$ cat src/rtl/neuron_core.sv
`default_nettype none
// ============================================================================
//  Module   : neuron_core
//  Purpose  : Two-input perceptron neuron in a Tiny-Tapeout style pin wrapper.
//             Computes sum = w0*x0 + w1*x1 + bias using signed 5-bit weights
//             and unsigned 4-bit inputs. It registers a fire bit
//             (sum >= thr) and a copy of the sum saturated to 0..127.
//             Weights, bias and threshold are written at runtime through
//             the uio bus.
//  Ports    :
//    clk      in   1  rising-edge clock
//    rst_n    in   1  synchronous reset, ACTIVE-HIGH despite the name
//    ena      in   1  design select, no functional effect
//    ui_in    in   8  [3:0]=x0, [7:4]=x1 (unsigned)
//    uio_in   in   8  [7]=write enable, [6:5]=address, [4:0]=signed data
//    uo_out   out  8  [0]=fire, [7:1]=saturated sum (registered)
//    uio_out  out  8  tied to 0
//    uio_oe   out  8  tied to 0 (uio pins are inputs only)
//  Revision : 1.0 - initial release
// ============================================================================
module neuron_core #(
  parameter logic signed [4:0] W0_RST   = 5'sd1,
  parameter logic signed [4:0] W1_RST   = 5'sd1,
  parameter logic signed [4:0] BIAS_RST = 5'sd0,
  parameter logic signed [4:0] THR_RST  = 5'sd1
) (
  input  logic       clk,
  input  logic       rst_n,
  input  logic       ena,
  input  logic [7:0] ui_in,
  input  logic [7:0] uio_in,
  output logic [7:0] uo_out,
  output logic [7:0] uio_out,
  output logic [7:0] uio_oe
);

  localparam logic [1:0] c_ADDR_W0   = 2'd0;
  localparam logic [1:0] c_ADDR_W1   = 2'd1;
  localparam logic [1:0] c_ADDR_THR  = 2'd2;
  localparam logic [1:0] c_ADDR_BIAS = 2'd3;

  // Configuration registers
  logic signed [4:0] w0_q,   w0_d;
  logic signed [4:0] w1_q,   w1_d;
  logic signed [4:0] thr_q,  thr_d;
  logic signed [4:0] bias_q, bias_d;

  // Output register
  logic [7:0] uo_q, uo_d;

  // Datapath
  logic signed [8:0] w_p0;
  logic signed [8:0] w_p1;
  logic signed [9:0] w_sum;
  logic              w_fire;
  logic [6:0]        w_sat;

  logic       w_wr_en;
  logic [1:0] w_wr_addr;
  logic [4:0] w_wr_data;

  assign w_wr_en   = uio_in[7];
  assign w_wr_addr = uio_in[6:5];
  assign w_wr_data = uio_in[4:0];

  // Zero-extend the unsigned inputs before the signed multiply so that
  // x=15 is not read as -1. Every operand is widened to 9 bits, and the
  // products fit in that width.
  assign w_p0  = 9'(signed'({1'b0, ui_in[3:0]})) * 9'(w0_q);
  assign w_p1  = 9'(signed'({1'b0, ui_in[7:4]})) * 9'(w1_q);
  assign w_sum = 10'(w_p0) + 10'(w_p1) + 10'(bias_q);

  assign w_fire = (w_sum >= 10'(thr_q));

  always_comb begin
    w_sat = w_sum[6:0];
    if (w_sum[9]) begin
      w_sat = 7'd0;
    end else if (w_sum[8:7] != 2'b00) begin
      w_sat = 7'd127;
    end
  end

  // Next-state: the write decode only applies outside reset. Reset
  // priority is handled in the register process.
  always_comb begin
    w0_d   = w0_q;
    w1_d   = w1_q;
    thr_d  = thr_q;
    bias_d = bias_q;
    uo_d   = {w_sat, w_fire};
    if (w_wr_en) begin
      case (w_wr_addr)
        c_ADDR_W0:   w0_d   = w_wr_data;
        c_ADDR_W1:   w1_d   = w_wr_data;
        c_ADDR_THR:  thr_d  = w_wr_data;
        c_ADDR_BIAS: bias_d = w_wr_data;
        default:     ;
      endcase
    end
  end

  always_ff @(posedge clk) begin
    if (rst_n) begin
      w0_q   <= W0_RST;
      w1_q   <= W1_RST;
      thr_q  <= THR_RST;
      bias_q <= BIAS_RST;
      uo_q   <= 8'h00;
    end else begin
      w0_q   <= w0_d;
      w1_q   <= w1_d;
      thr_q  <= thr_d;
      bias_q <= bias_d;
      uo_q   <= uo_d;
    end
  end

  assign uo_out  = uo_q;
  assign uio_out = 8'h00;
  assign uio_oe  = 8'h00;

  // ena is part of the standard pin set but has no function here.
  logic unused_ena;
  assign unused_ena = ena;

endmodule
`default_nettype wire

$ cat config.mk
export PLATFORM = asap7
export DESIGN_NAME = neuron_core
export DESIGN_NICKNAME = d
export VERILOG_FILES = /design/src/rtl/neuron_core.sv
export SDC_FILE = /design/constraint.sdc
export NUM_CORES = 1
export LEC_CHECK = 0
export BUFFER_PORTS_ARGS = -buffer_cell BUFx2_ASAP7_75t_R
export CAP_MARGIN = 5
export CORE_ASPECT_RATIO = 1.75
export CORE_UTILIZATION = 35
export CORNER = WC
export CTS_CLUSTER_SIZE = 14
export DETAILED_ROUTE_END_ITERATION = 16
export HOLD_SLACK_MARGIN = 8.0
export PLACE_DENSITY = 0.64
export SKIP_CTS_REPAIR_TIMING = 1
export SLEW_MARGIN = 20
export SYNTH_ARGS = -nofsm -noshare
export SYNTH_HDL_FRONTEND = slang
export SYNTH_SLANG_ARGS = --single-unit
$ cat constraint.sdc
# times in ps, capacitances in fF
create_clock -name clk -period 2690 [get_ports clk]
set_clock_uncertainty 5 [all_clocks]
set_input_delay 538 -clock clk [delete_from_list [all_inputs] [get_ports clk]]
set_output_delay 538 -clock clk [all_outputs]
set_load 0.5 [all_outputs]
Word level (Yosys, flattened, before mapping). Index checks and enable logic that the tools add are counted.

Bits in registers: 28. Input port bits: 19. Output and inout bits: 24. Word-level logic and storage cells: 22.

Add/subtract/negate cells: 2. Multiply operators: 2. Order comparisons: 1. Equality and inequality tests: 3. Muxes and demuxes: 1. Reductions and logical operators: 7.

Operators with widths (count): 5-bit by 5-bit multiplier with 9-bit output (2); 10-bit by 5-bit adder with 10-bit output (1); 9-bit by 9-bit adder with 10-bit output (1); 10-bit by 5-bit >= comparator with 1-bit output (1); 2-bit AND reduction (4); 7-bit two-way mux (1); 2-bit == test, second input constant (2); 2-bit by 1-bit == test with 1-bit output, second input constant (1); 2-bit zero test (1); 2-bit nonzero test (1); 2-bit OR reduction (1).

Longest topological paths before layout. Gate-level depths: netlist of the first run.

Depth in word-level cells: 5. Mapped depth: 21. Gate-level depth less buffers: 19.

Least setup slack after synthesis of the first run. OpenSTA, ideal clock, no wires.

Path kind: input to register. From: in ui_in[2]. To: reg uo_q[0], in the netlist uo_out[0]. Setup time: 28.8 ps. Arrival time: 1656.8 ps. Setup slack: 999.4 ps. Stages on the path: 18. Cells stage by stage: BUFx4f -> AND2x2 -> FAx1 -> FAx1 -> FAx1 -> INVx1 -> FAx1 -> XOR2x2 -> XNOR2x2 -> FAx1 -> FAx1 -> MAJx2 -> MAJx2 -> FAx1 -> AND2x2 -> NAND2x1 -> OA21x2 -> OA31x2.

Cells in the longest elaborated chain, start to end: 4.

Ends and longest elaborated chain: start: declaration (line 30) `input logic [7:0] ui_in,`; 5-bit by 5-bit multiplier with 9-bit output (line 69) `assign w_p0 = 9'(signed'({1'b0, ui_in[3:0]})) * 9'(w0_q);`; 9-bit by 9-bit adder with 10-bit output (line 71) `assign w_sum = 10'(w_p0) + 10'(w_p1) + 10'(bias_q);`; 10-bit by 5-bit adder with 10-bit output (line 71); 10-bit by 5-bit >= comparator with 1-bit output (line 73) `assign w_fire = (w_sum >= 10'(thr_q));`; end signal: assignment (line 115) `uo_q <= uo_d;`; end: declaration (line 49) `logic [7:0] uo_q, uo_d;`.

Every way passes these cells. A chain may end at the register's enable or synchronous reset.

Worst setup path in the final report of the first run.
From: in ui_in[6]. To: reg uo_q[0], in the netlist uo_out[0].

Cells in the longest elaborated chain, start to end: 4.

Ends and longest elaborated chain: 5-bit by 5-bit multiplier with 9-bit output (line 70) `assign w_p1 = 9'(signed'({1'b0, ui_in[7:4]})) * 9'(w1_q);`; 9-bit by 9-bit adder with 10-bit output (line 71); 10-bit by 5-bit adder with 10-bit output (line 71); 10-bit by 5-bit >= comparator with 1-bit output (line 73).

Every way passes these cells.

==> qor.yml, run 1 <==
run_status:
  status: "complete, no violations"
sta:
  slew_viol_final: 0
  maxSlewHeadroom_pct: 30.3
  fin_crit_sh_pct: 64.7
  fin_crit_ps: 1740
  max_clock_freq_mhz: 575
  tns_ps: 0
  tightest_slew_ps: 223
  hold_violations: 0
  rsz0062_at_grt: "false"
  finalSetupViolations: 0
hold_path:
  whs_endpoint: "thr_q[0]"
  min_path_type: "flip-flop to flip-flop"
  hold_path.startpoint: "thr_q[0]"
  worstHoldPathCells: 2
detailed_routing:
  totalWireLength_um: 753
  drt_iter0_drc: 51
  final_antenna_net_count: 0
  drc: 0
  routedWlPerCell_um: 1.58
  viasPerCell: 5.71
  vias: 2731
  first_pass_iters: 4
layout:
  areaGrowthSynthToFinish_pct: 5.75
  num_antenna_cells: 0
  fin_util_pct: 37.8
  layout-drive-gt1-share_pct: 41.4
  seqCellArea_um2: 8.16
  post-route-cell-area_um2: 46.1
  multi_input_area_um2: 29.8
  final_cell_mix: "47 x INVx1, 36 x NAND2x1, 29 x FAx1"
  final_common_cell: "INVx1"
  num-fill-cells: 630
  nets: 419
global_routing:
  track_usage_pct: 5.37
  grt-ovfl-total: 0
  grt_pass1_vias: 2779
  grt_pass1_wl_um: 1240
  grt_max_degree: 26
yosys:
  ys.flop_type: "DFFHQNx1"
  synth_cell_types: 32
  syn_area_um2: 43.6
  yosys.area.top_type_share_pct: 18.7
  yosysSeqAreaShare_pct: 18.7
  synthTopCellsByArea: "DFFHQNx1 19%, FAx1 14%, BUFx2 7.5%"
  synthCells: 373
  avgSynthCellArea_um2: 0.117
  yosysWarnings: 1
  synth.largest_area_cell: "DFFHQNx1"
  async_flop_share_pct: 0
  synth_seq_cells: 28
clock_network:
  cts-buffers-inserted: 3
  h-tree-depth: 1
  clk_path_buf_depth: 2
  path_clk_slew_ps: 42
  cts_root_buf: "BUFx4"
  cts.sinks: 28
  clk_latency_ps: 80
  cts_tree: "done"
floorplan:
  row_count: 54
  die_width_um: 10.4
  fp.coreArea_um2: 122
  die_y_um: 16.8
  io_pins: 43
  dieArea_um2: 175
  start_util_pct: 35.8
job:
  cap_violations: 0
pwr:
  pwr-share-clk_pct: 13.4
  p_leak_nw: 513
  pwr-share-comb_pct: 53.3
  ir_drop_v: 0.000239
  p_int_mw: 0.0229
  pwr-share-seq_pct: 33.3
  power_density_nw_per_um2: 798
  p_sw_mw: 0.0134
  p_sw_share_pct: 36.5
worst_setup_path:
  reg2reg_from: "w0_q[3]"
  crit_family: "adder cells"
  cp_common_cell: "FAx1"
  critPathKind: "input port to flip-flop"
  path_cells: "BUFx2 -> AND2x2 -> FAx1 -> FAx1 -> FAx1 -> FAx1 -> INVx1 -> FAx1 -> FAx1 -> FAx1 -> MAJx2 -> MAJx2 -> FAx1 -> AND2x2 -> NAND2x1 -> OA21x2 -> OA31x2"
  r2r_setup_slack_ps: 1289
  rr_worst_depth: 18
  required_ps: 2745
  r2r_end: "uo_out[0]"
  path_buf_inv: 2
  slowest_delay_ps: 141
  cp-start-kind: "input port"
  arrival_ps: 1795
  path_max_fanout: 13
  end_kind: "flip-flop"
  critical_path.slowest_cell: "FAx1"
placed_design:
  postPlaceCellArea_um2: 45.7
  io_buffer_count: 25
  place_hpwl_um: 655
  place_congestion: 0.574
## final cells by class
cell class                 count  area share, %
tie                           16           1.52
timing repair buffer          25           3.95
tap                          108           6.82
multi-input combinational    250           64.6
inverter                      47           4.45
sequential                    28           17.7
clock buffer                   4          0.916
## flip-flops by register name, summed over array words and instances, names as in the netlist
signal  count
bias_q      5
uo_out      8
thr_q       5
w0_q        5
w1_q        5
## worst min-delay path: stages (launching register included)
cell and delay [ps]:
DFFHQNx1 85, NAND2x1 16, AO21x1 29
## kinds of logic (layout without fill, tap and decap cells)
| group | after synthesis | count (layout) | synth area share (%) |
|---|---|---|---|
| xor+xnor | 27 | 27 | 9.92 |
| flops | 28 | 28 | 18.7 |
| compound gates | 62 | 62 | 16.3 |
| buf+inv | 94 | 76 | 12.8 |
| fa+ha+maj | 38 | 38 | 16.3 |
| simple gates | 123 | 123 | 25.9 |
| other cells | 1 | 16 | 0.100 |
## synth_stat cells (11+ instances only)
library cell,number
INVx1,47
OR2x2,11
XNOR2x2,19
NOR2x1,13
DFFHQNx1,28
FAx1,29
AO21x1,11
BUFx2,45
AND2x2,27
NAND2x1,36
OA211x2,24
OA21x2,14
## routing by layer
layer  wire [um]  vias up  track usage, %
M1             -     1100               -
M5            22        0            1.60
M3           469       97            14.0
M4            34       23           0.965
M7             0        -               0
M2           227     1511            8.92
M6             0        0               0
## worst max-delay path by stage
stage,start,to,slack [ps],cells past startpoint
2_1_floorplan,ui_in[2],uo_out[0],999,18
3_3_place_gp,ui_in[2],uo_out[0],881,18
3_5_place_dp,ui_in[2],uo_out[0],862,18
4_1_cts,ui_in[2],uo_out[0],953,18
5_1_grt,ui_in[6],uo_out[0],899,17
6_report,ui_in[6],uo_out[0],950,17
## power by group through the flow
| stage | registers (mW) | clock network (mW) | logic, mW |
|---|---|---|---|
| finish | 0.0122 | 0.00494 | 0.0196 |
| global route | 0.0123 | 0.00522 | 0.0208 |
| CTS | 0.0123 | 0.00500 | 0.0198 |
| detailed placement | 0.0127 | 0 | 0.0198 |
| global placement | 0.0127 | 0 | 0.0196 |
| floorplan | 0.0125 | 0 | 0.0178 |
## metrics by stage
| step | hold slack [ps] | power, mW | setup slack (ps) | instances |
|---|---|---|---|---|
| 2_1_floorplan | 95.6 | 0.0302 | 999 | 388 |
| 3_3_place_gp | 99.4 | 0.0323 | 881 | 474 |
| 3_5_place_dp | 98.6 | 0.0324 | 862 | 474 |
| 4_1_cts | 99.3 | 0.0371 | 953 | 478 |
| 5_1_grt | 101 | 0.0383 | 899 | 478 |
| 6_report | 98.6 | 0.0368 | 950 | 478 |
(Power assumes the default switching activity.)
==> run 2: changes to the inputs <==
--- a/config.mk
+++ b/config.mk
@@ -5,6 +5,7 @@
 export SDC_FILE = /design/constraint.sdc
 export NUM_CORES = 1
 export LEC_CHECK = 0
+export ABC_AREA = 1
 export BUFFER_PORTS_ARGS = -buffer_cell BUFx2_ASAP7_75t_R
 export CAP_MARGIN = 5
 export CORE_ASPECT_RATIO = 1.75
@@ -13,7 +14,7 @@
 export CTS_CLUSTER_SIZE = 14
 export DETAILED_ROUTE_END_ITERATION = 16
 export HOLD_SLACK_MARGIN = 8.0
-export PLACE_DENSITY = 0.64
+export PLACE_DENSITY = 0.63
 export SKIP_CTS_REPAIR_TIMING = 1
 export SLEW_MARGIN = 20
 export SYNTH_ARGS = -nofsm -noshare
==> constraint.sdc (replaced) <==
# times in ps, capacitances in fF
create_clock -name clk -period 1695 [get_ports clk]
set_clock_uncertainty 5 [all_clocks]
set_input_delay 339 -clock clk [delete_from_list [all_inputs] [get_ports clk]]
set_output_delay 339 -clock clk [all_outputs]
set_load 0.5 [all_outputs]
==> qor.yml, run 2 <==
run_status:
  status: "complete, no violations"
worst_setup_path:
  r2r_setup_slack_ps: 329  # -960 ps
  end_kind: "flip-flop"
  rr_worst_depth: 16  # -2
  critical_path.slowest_cell: "FAx1"
  required_ps: 1749  # -996 ps
  cp-start-kind: "input port"
  critPathLaunch: "ui_in[6]"
  cp_common_cell: "FAx1"
  r2r_end: "uo_out[0]"
  critPathKind: "input port to flip-flop"
  path_max_fanout: 4  # -9
  slowest_delay_ps: 127  # -14 ps
  crit_path_end: "uo_out[0]"
  path_cells: "BUFx2 -> INVx1 -> NOR2x1 -> FAx1 -> FAx1 -> FAx1 -> FAx1 -> INVx1 -> FAx1 -> FAx1 -> FAx1 -> NAND2x1 -> AND3x1 -> AO221x1 -> FAx1 -> OR4x1 -> OR5x1 -> AOI21x1"
  reg2reg_from: "w1_q[4]"
  arrival_ps: 1594  # -201 ps
pwr:
  p_leak_nw: 513  # +0.12%
  pwr-share-seq_pct: 34.1  # +0.8 points
  p_sw_mw: 0.0226  # +69%
  p_int_mw: 0.0340  # +48%
  ir_drop_v: 0.000486  # +100%
  p_sw_share_pct: 39.6  # +3.2 points
  power_density_nw_per_um2: 1160  # +46%
  finalPower_mw: 0.0571  # +55%
  pwr-share-comb_pct: 52.7  # -0.6 points
  pwr-share-clk_pct: 13.2  # -0.2 points
global_routing:
  grt_pass1_vias: 2955  # +6.3%
  grt_pass1_wl_um: 1260  # +2.1%
  track_usage_pct: 5.25  # -0.13 points
  grt_max_degree: 20  # -23%
  grt-ovfl-total: 0  # unchanged
layout:
  nets: 464  # +11%
  instances_no_fill: 527  # +10%
  final_common_cell: "INVx1"
  layout-drive-gt1-share_pct: 22.9  # -18 points
  num_antenna_cells: 0  # unchanged
  num-fill-cells: 675  # +7.1%
  largest_reg_flops: 8  # unchanged
  seqCellArea_um2: 8.16  # unchanged
  areaGrowthSynthToFinish_pct: 5.68  # about the same
  post-route-cell-area_um2: 49.1  # +6.3%
  final_cell_mix: "67 x INVx1, 65 x NOR2x1, 43 x NAND2x1"
  multi_input_area_um2: 31.5  # +5.7%
detailed_routing:
  drc: 0  # unchanged
  vias: 2818  # +3.2%
  viasPerCell: 5.35  # -6.4%
  m2_length_um: 215  # -5.3%
  drt_iter0_drc: 64  # +25%
  final_antenna_net_count: 0  # unchanged
  wl_m4_um: 49  # +44%
  totalWireLength_um: 748  # -0.66%
  first_pass_iters: 3  # -1
  routedWlPerCell_um: 1.42  # -9.9%
  routed-wl-m3_um: 456  # -2.8%
sta:
  fin_crit_sh_pct: 90.9
  setup_slack_ps: 155  # -795 ps
  fin_crit_ps: 1540
  hold_violations: 0  # unchanged
  slew_viol_final: 0  # unchanged
  finalSetupViolations: 0  # unchanged
  max_clock_freq_mhz: 649
  tns_ps: 0  # unchanged
  maxSlewHeadroom_pct: 33.4  # +3.1 points
  rsz0062_at_grt: "false"
  tightest_slew_ps: 213  # -9.79 ps
yosys:
  synthCells: 415  # +11%
  yosysSeqAreaShare_pct: 17.6  # -1.1 points
  synthTopCellsByArea: "DFFHQNx1 18%, FAx1 13%, NOR2x1 12%"
  synth.largest_area_cell: "DFFHQNx1"
  synth_commonest_cells: "67 x INVx1, 65 x NOR2x1, 43 x NAND2x1"
  avgSynthCellArea_um2: 0.112  # -4.4%
  async_flop_share_pct: 0  # unchanged
  ys.flop_type: "DFFHQNx1"
  yosysWarnings: 1  # unchanged
  synth_seq_cells: 28  # unchanged
  yosysMostFrequentCell: "INVx1"
  syn_area_um2: 46.4  # +6.4%
  yosys.area.top_type_share_pct: 17.6  # -1.1 points
  synth_cell_types: 32  # unchanged
clock_network:
  cts_tree: "done"
  clk_latency_ps: 81  # about the same
  cts_root_buf: "BUFx4"
  clk_path_buf_depth: 2  # unchanged
  cts.sinks: 28  # unchanged
  cts-buffers-inserted: 3  # unchanged
  path_clk_slew_ps: 46  # +3 ps
  h-tree-depth: 1  # unchanged
floorplan:
  fp.coreArea_um2: 131  # +7.0%
  start_util_pct: 35.5  # -0.22 points
  io_pins: 43  # unchanged
  die_width_um: 10.7  # +2.5%
  die_y_um: 17.2  # +2.8%
  row_count: 56  # +3.7%
  dieArea_um2: 184  # +5.4%
placed_design:
  place_hpwl_um: 686  # +4.7%
  dpl.cell_count: 523  # +10%
  place_ws_ps: 58.0  # -803 ps
  place_congestion: 0.572  # -0.30%
  postPlaceCellArea_um2: 48.7  # +6.5%
  io_buffer_count: 25  # unchanged
hold_path:
  min_path_type: "flip-flop to flip-flop"
job:
  cap_violations: 0  # unchanged
==> run 2: cell count changes after synthesis, sizes merged, moves of 8 or more <==
cell,before,now
NOR2,13,67
INV,47,71
AND2,27,9
AOI21,1,19
XOR2,8,25
OAI21,4,20
XNOR2,19,3
OA21,14,2
OR2,11,1
AND4,8,0
MAJ,9,1
NAND2,36,44
==> run 2: area by class of cell <==
cell class	count	area share, %
multi-input combinational	271	64.2
sequential	28	16.6
clock buffer	3	0.624
tap	112	6.66
tie	16	1.43
clock inverter	1	0.149
inverter	71	6.54
timing repair buffer	25	3.71
==> run 2: how the worst min path moves through the flow <==
stage | cells past startpoint | from | to | slack [ps]
detailed placement | 2 | thr_q[2] | thr_q[2] | 115
CTS | 2 | thr_q[2] | thr_q[2] | 115
floorplan | 2 | thr_q[0] | thr_q[0] | 116
global placement | 2 | thr_q[2] | thr_q[2] | 116
finish | 2 | thr_q[2] | thr_q[2] | 116
global route | 2 | thr_q[2] | thr_q[2] | 118
==> run 2: cell families after synthesis <==
kind of cell / synth area share [%]
and+or+nand+nor: 28.8
xor gates and xnor gates: 9.67
buffers and inverters: 14.4
AOI/OAI and AO/OA: 16.4
adders and majority gates: 13.0
other: 0.0942
DFF: 17.6
==> run 2: power by group through the flow <==
stage / sequential (mW) / combinational [mW] / clock (mW)
after floorplan: 0.0198 / 0.0272 / 0
after global placement: 0.0201 / 0.0299 / 0
after detailed placement: 0.0201 / 0.0302 / 0
after CTS: 0.0195 / 0.0302 / 0.00780
after global routing: 0.0196 / 0.0320 / 0.00824
final: 0.0195 / 0.0301 / 0.00757
==> run 2: worst max-delay path: cells and delay by family <==
family                   cells  cell delay [ps]
AND/OR/NAND/NOR              5              292
AO/OA/AOI/OAI                2               63
adder cells (fa/ha/maj)      8              797
buffers and inverters        3               99
==> run 2: metal layers <==
metal | track usage (%) | vias up | part of all wire, %
M7 | 0 | - | 0
M6 | 0 | 0 | 0
M5 | 1.67 | 0 | 3.5
M4 | 1.32 | 18 | 6.6
M3 | 13.2 | 78 | 61
M2 | 8.70 | 1552 | 29
M1 | - | 1170 | -
==> run 2: through the flow <==
stage               utilization, %  hold WS, ps
floorplan                        -          116
global placement              37.3          116
detailed placement            37.3          115
CTS                           37.6          115
global route                  37.6          118
finish                        37.6          116
==> run 3: changes to the inputs <==
--- a/config.mk
+++ b/config.mk
@@ -11,6 +11,7 @@
 export CORE_ASPECT_RATIO = 1.75
 export CORE_UTILIZATION = 35
 export CORNER = WC
+export CTS_BUF_LIST = BUFx8_ASAP7_75t_R
 export CTS_CLUSTER_SIZE = 14
 export DETAILED_ROUTE_END_ITERATION = 16
 export HOLD_SLACK_MARGIN = 8.0
==> qor.yml, run 3 (synthesized netlist as in run 2, its figures left out) <==
sta:
  finalSetupViolations: 0  # unchanged
  maxSlewHeadroom_pct: 32.4  # -0.95 points
  fin_crit_sh_pct: 91.5  # +0.60 points
  hold_violations: 0  # unchanged
  fin_crit_ps: 1550  # +10.1 ps
  tightest_slew_ps: 216  # +3.03 ps
  slew_viol_final: 0  # unchanged
  max_clock_freq_mhz: 645  # -0.65%
  rsz0062_at_grt: "false"
  tns_ps: 0  # unchanged
floorplan:
  fp.coreArea_um2: 131  # unchanged
  die_width_um: 10.7  # unchanged
  row_count: 56  # unchanged
  die_y_um: 17.2  # unchanged
  io_pins: 43  # unchanged
  start_util_pct: 35.5  # unchanged
  dieArea_um2: 184  # unchanged
worst_setup_path:
  arrival_ps: 1591  # -3 ps
  path_max_fanout: 4  # unchanged
  cp_common_cell: "FAx1"
  cp-start-kind: "input port"
  critical_path.slowest_cell: "FAx1"
  critPathKind: "input port to flip-flop"
  rr_worst_depth: 16  # unchanged
  slowest_delay_ps: 128  # about the same
  required_ps: 1735  # -14 ps
  path_cells: "BUFx2 -> INVx1 -> NOR2x1 -> FAx1 -> FAx1 -> FAx1 -> FAx1 -> INVx1 -> FAx1 -> FAx1 -> FAx1 -> NAND2x1 -> AND3x1 -> AO221x1 -> FAx1 -> OR4x1 -> OR5x1 -> AOI21x1"
  end_kind: "flip-flop"
  r2r_end: "uo_out[0]"
  r2r_setup_slack_ps: 338  # +9 ps
  reg2reg_from: "w1_q[4]"
clock_network:
  h-tree-depth: 1  # unchanged
  cts-buffers-inserted: 3  # unchanged
  cts.sinks: 28  # unchanged
  path_clk_slew_ps: 29  # -17 ps
  cts_root_buf: "BUFx8"
  cts_tree: "done"
  clk_latency_ps: 67  # -14 ps
  clk_path_buf_depth: 2  # unchanged
pwr:
  pwr-share-clk_pct: 16.7  # +3.5 points
  p_leak_nw: 518  # +0.96%
  p_sw_share_pct: 38.2  # -1.4 points
  power_density_nw_per_um2: 1210  # +3.9%
  pwr-share-comb_pct: 50.5  # -2.2 points
  pwr-share-seq_pct: 32.8  # -1.3 points
  p_int_mw: 0.0363  # +6.8%
  ir_drop_v: 0.000548  # +13%
  p_sw_mw: 0.0228  # +0.68%
global_routing:
  grt_max_degree: 20  # unchanged
  grt-ovfl-total: 0  # unchanged
  grt_pass1_vias: 2961  # +0.20%
  grt_pass1_wl_um: 1270  # about the same
  track_usage_pct: 5.25  # +0.0076 points
layout:
  nets: 464  # unchanged
  areaGrowthSynthToFinish_pct: 6.16
  final_cell_mix: "67 x INVx1, 65 x NOR2x1, 43 x NAND2x1"
  instances_no_fill: 527  # unchanged
  num_antenna_cells: 0  # unchanged
  final_common_cell: "INVx1"
  largest_reg_flops: 8  # unchanged
  layout-drive-gt1-share_pct: 22.9  # unchanged
placed_design:
  dpl.cell_count: 523  # unchanged
  place_hpwl_um: 686  # unchanged
  io_buffer_count: 25  # unchanged
  place_congestion: 0.572  # unchanged
detailed_routing:
  first_pass_iters: 3  # unchanged
  viasPerCell: 5.35  # about the same
  vias: 2817  # -0.035%
  totalWireLength_um: 750  # +0.27%
  routedWlPerCell_um: 1.42  # +0.27%
  final_antenna_net_count: 0  # unchanged
  drt_iter0_drc: 54  # -16%
  drc: 0  # unchanged
run_status:
  status: "complete, no violations"
job:
  cap_violations: 0  # unchanged
hold_path:
  whs_endpoint: "thr_q[2]"
  min_path_type: "flip-flop to flip-flop"
  hold_path.startpoint: "thr_q[2]"
  worstHoldPathCells: 2  # unchanged
run 3: cell count changes in the layout (fill, tap and decap cells not counted):
| cell | delta |
|---|---|
| BUFx4 | -3 |
| BUFx8 | +3 |
run 3: area by class of cell:
type                       count  area (um^2)
fill                         673         81.4
tie                           16        0.700
tap                          112         3.27
inverter                      71         3.21
timing repair buffer          25         1.82
clock buffer                   3        0.525
multi-input combinational    271         31.5
sequential                    28         8.16
clock inverter                 1       0.0729
run 3: power by group through the flow:
| stage | combinational, mW | sequential (mW) | clock [mW] |
|---|---|---|---|
| finish | 0.0301 | 0.0196 | 0.00995 |
| global route | 0.0320 | 0.0197 | 0.0106 |
| CTS | 0.0303 | 0.0196 | 0.0102 |
| detailed placement | 0.0302 | 0.0201 | 0 |
| global placement | 0.0299 | 0.0201 | 0 |
| floorplan | 0.0272 | 0.0198 | 0 |
run 3: how the worst max path moves through the flow:
stage             start         to  slack, ps  cells past startpoint
6_report       ui_in[6]  uo_out[0]        145                     18
5_1_grt        ui_in[6]  uo_out[0]         57                     18
4_1_cts        ui_in[6]  uo_out[0]        134                     18
3_5_place_dp   ui_in[6]  uo_out[0]         58                     18
3_3_place_gp   ui_in[6]  uo_out[0]         63                     18
2_1_floorplan  ui_in[6]  uo_out[0]        214                     17
run 3: worst max-delay path, delay by kind of cell:
kind | cells | cell delay (ps)
adder cells (fa/ha/maj) | 8 | 795
AO/OA/AOI/OAI | 2 | 63
buffers and inverters | 3 | 100
AND/OR/NAND/NOR | 5 | 291
run 3: through the flow:
stage / power [mW] / instance area, um^2 / hold WS [ps] / setup WS [ps] / utilization [%]
6_report: 0.0596 / 49.3 / 116 / 145 / 37.7
4_1_cts: 0.0600 / 49.3 / 116 / 134 / 37.7
5_1_grt: 0.0622 / 49.3 / 118 / 56.9 / 37.7
3_5_place_dp: 0.0503 / 48.7 / 115 / 58.0 / 37.3
2_1_floorplan: 0.0470 / 47.1 / 116 / 214 / -
3_3_place_gp: 0.0500 / 48.7 / 116 / 62.8 / 37.3
run 3: per-layer routing:
layer,GRT usage [%],wire (um),vias up
M2,8.62,216,1541
M1,-,-,1170
M5,1.83,30,0
M6,0,0,0
M4,1.34,50,21
M7,0,0,-
M3,13.1,453,85
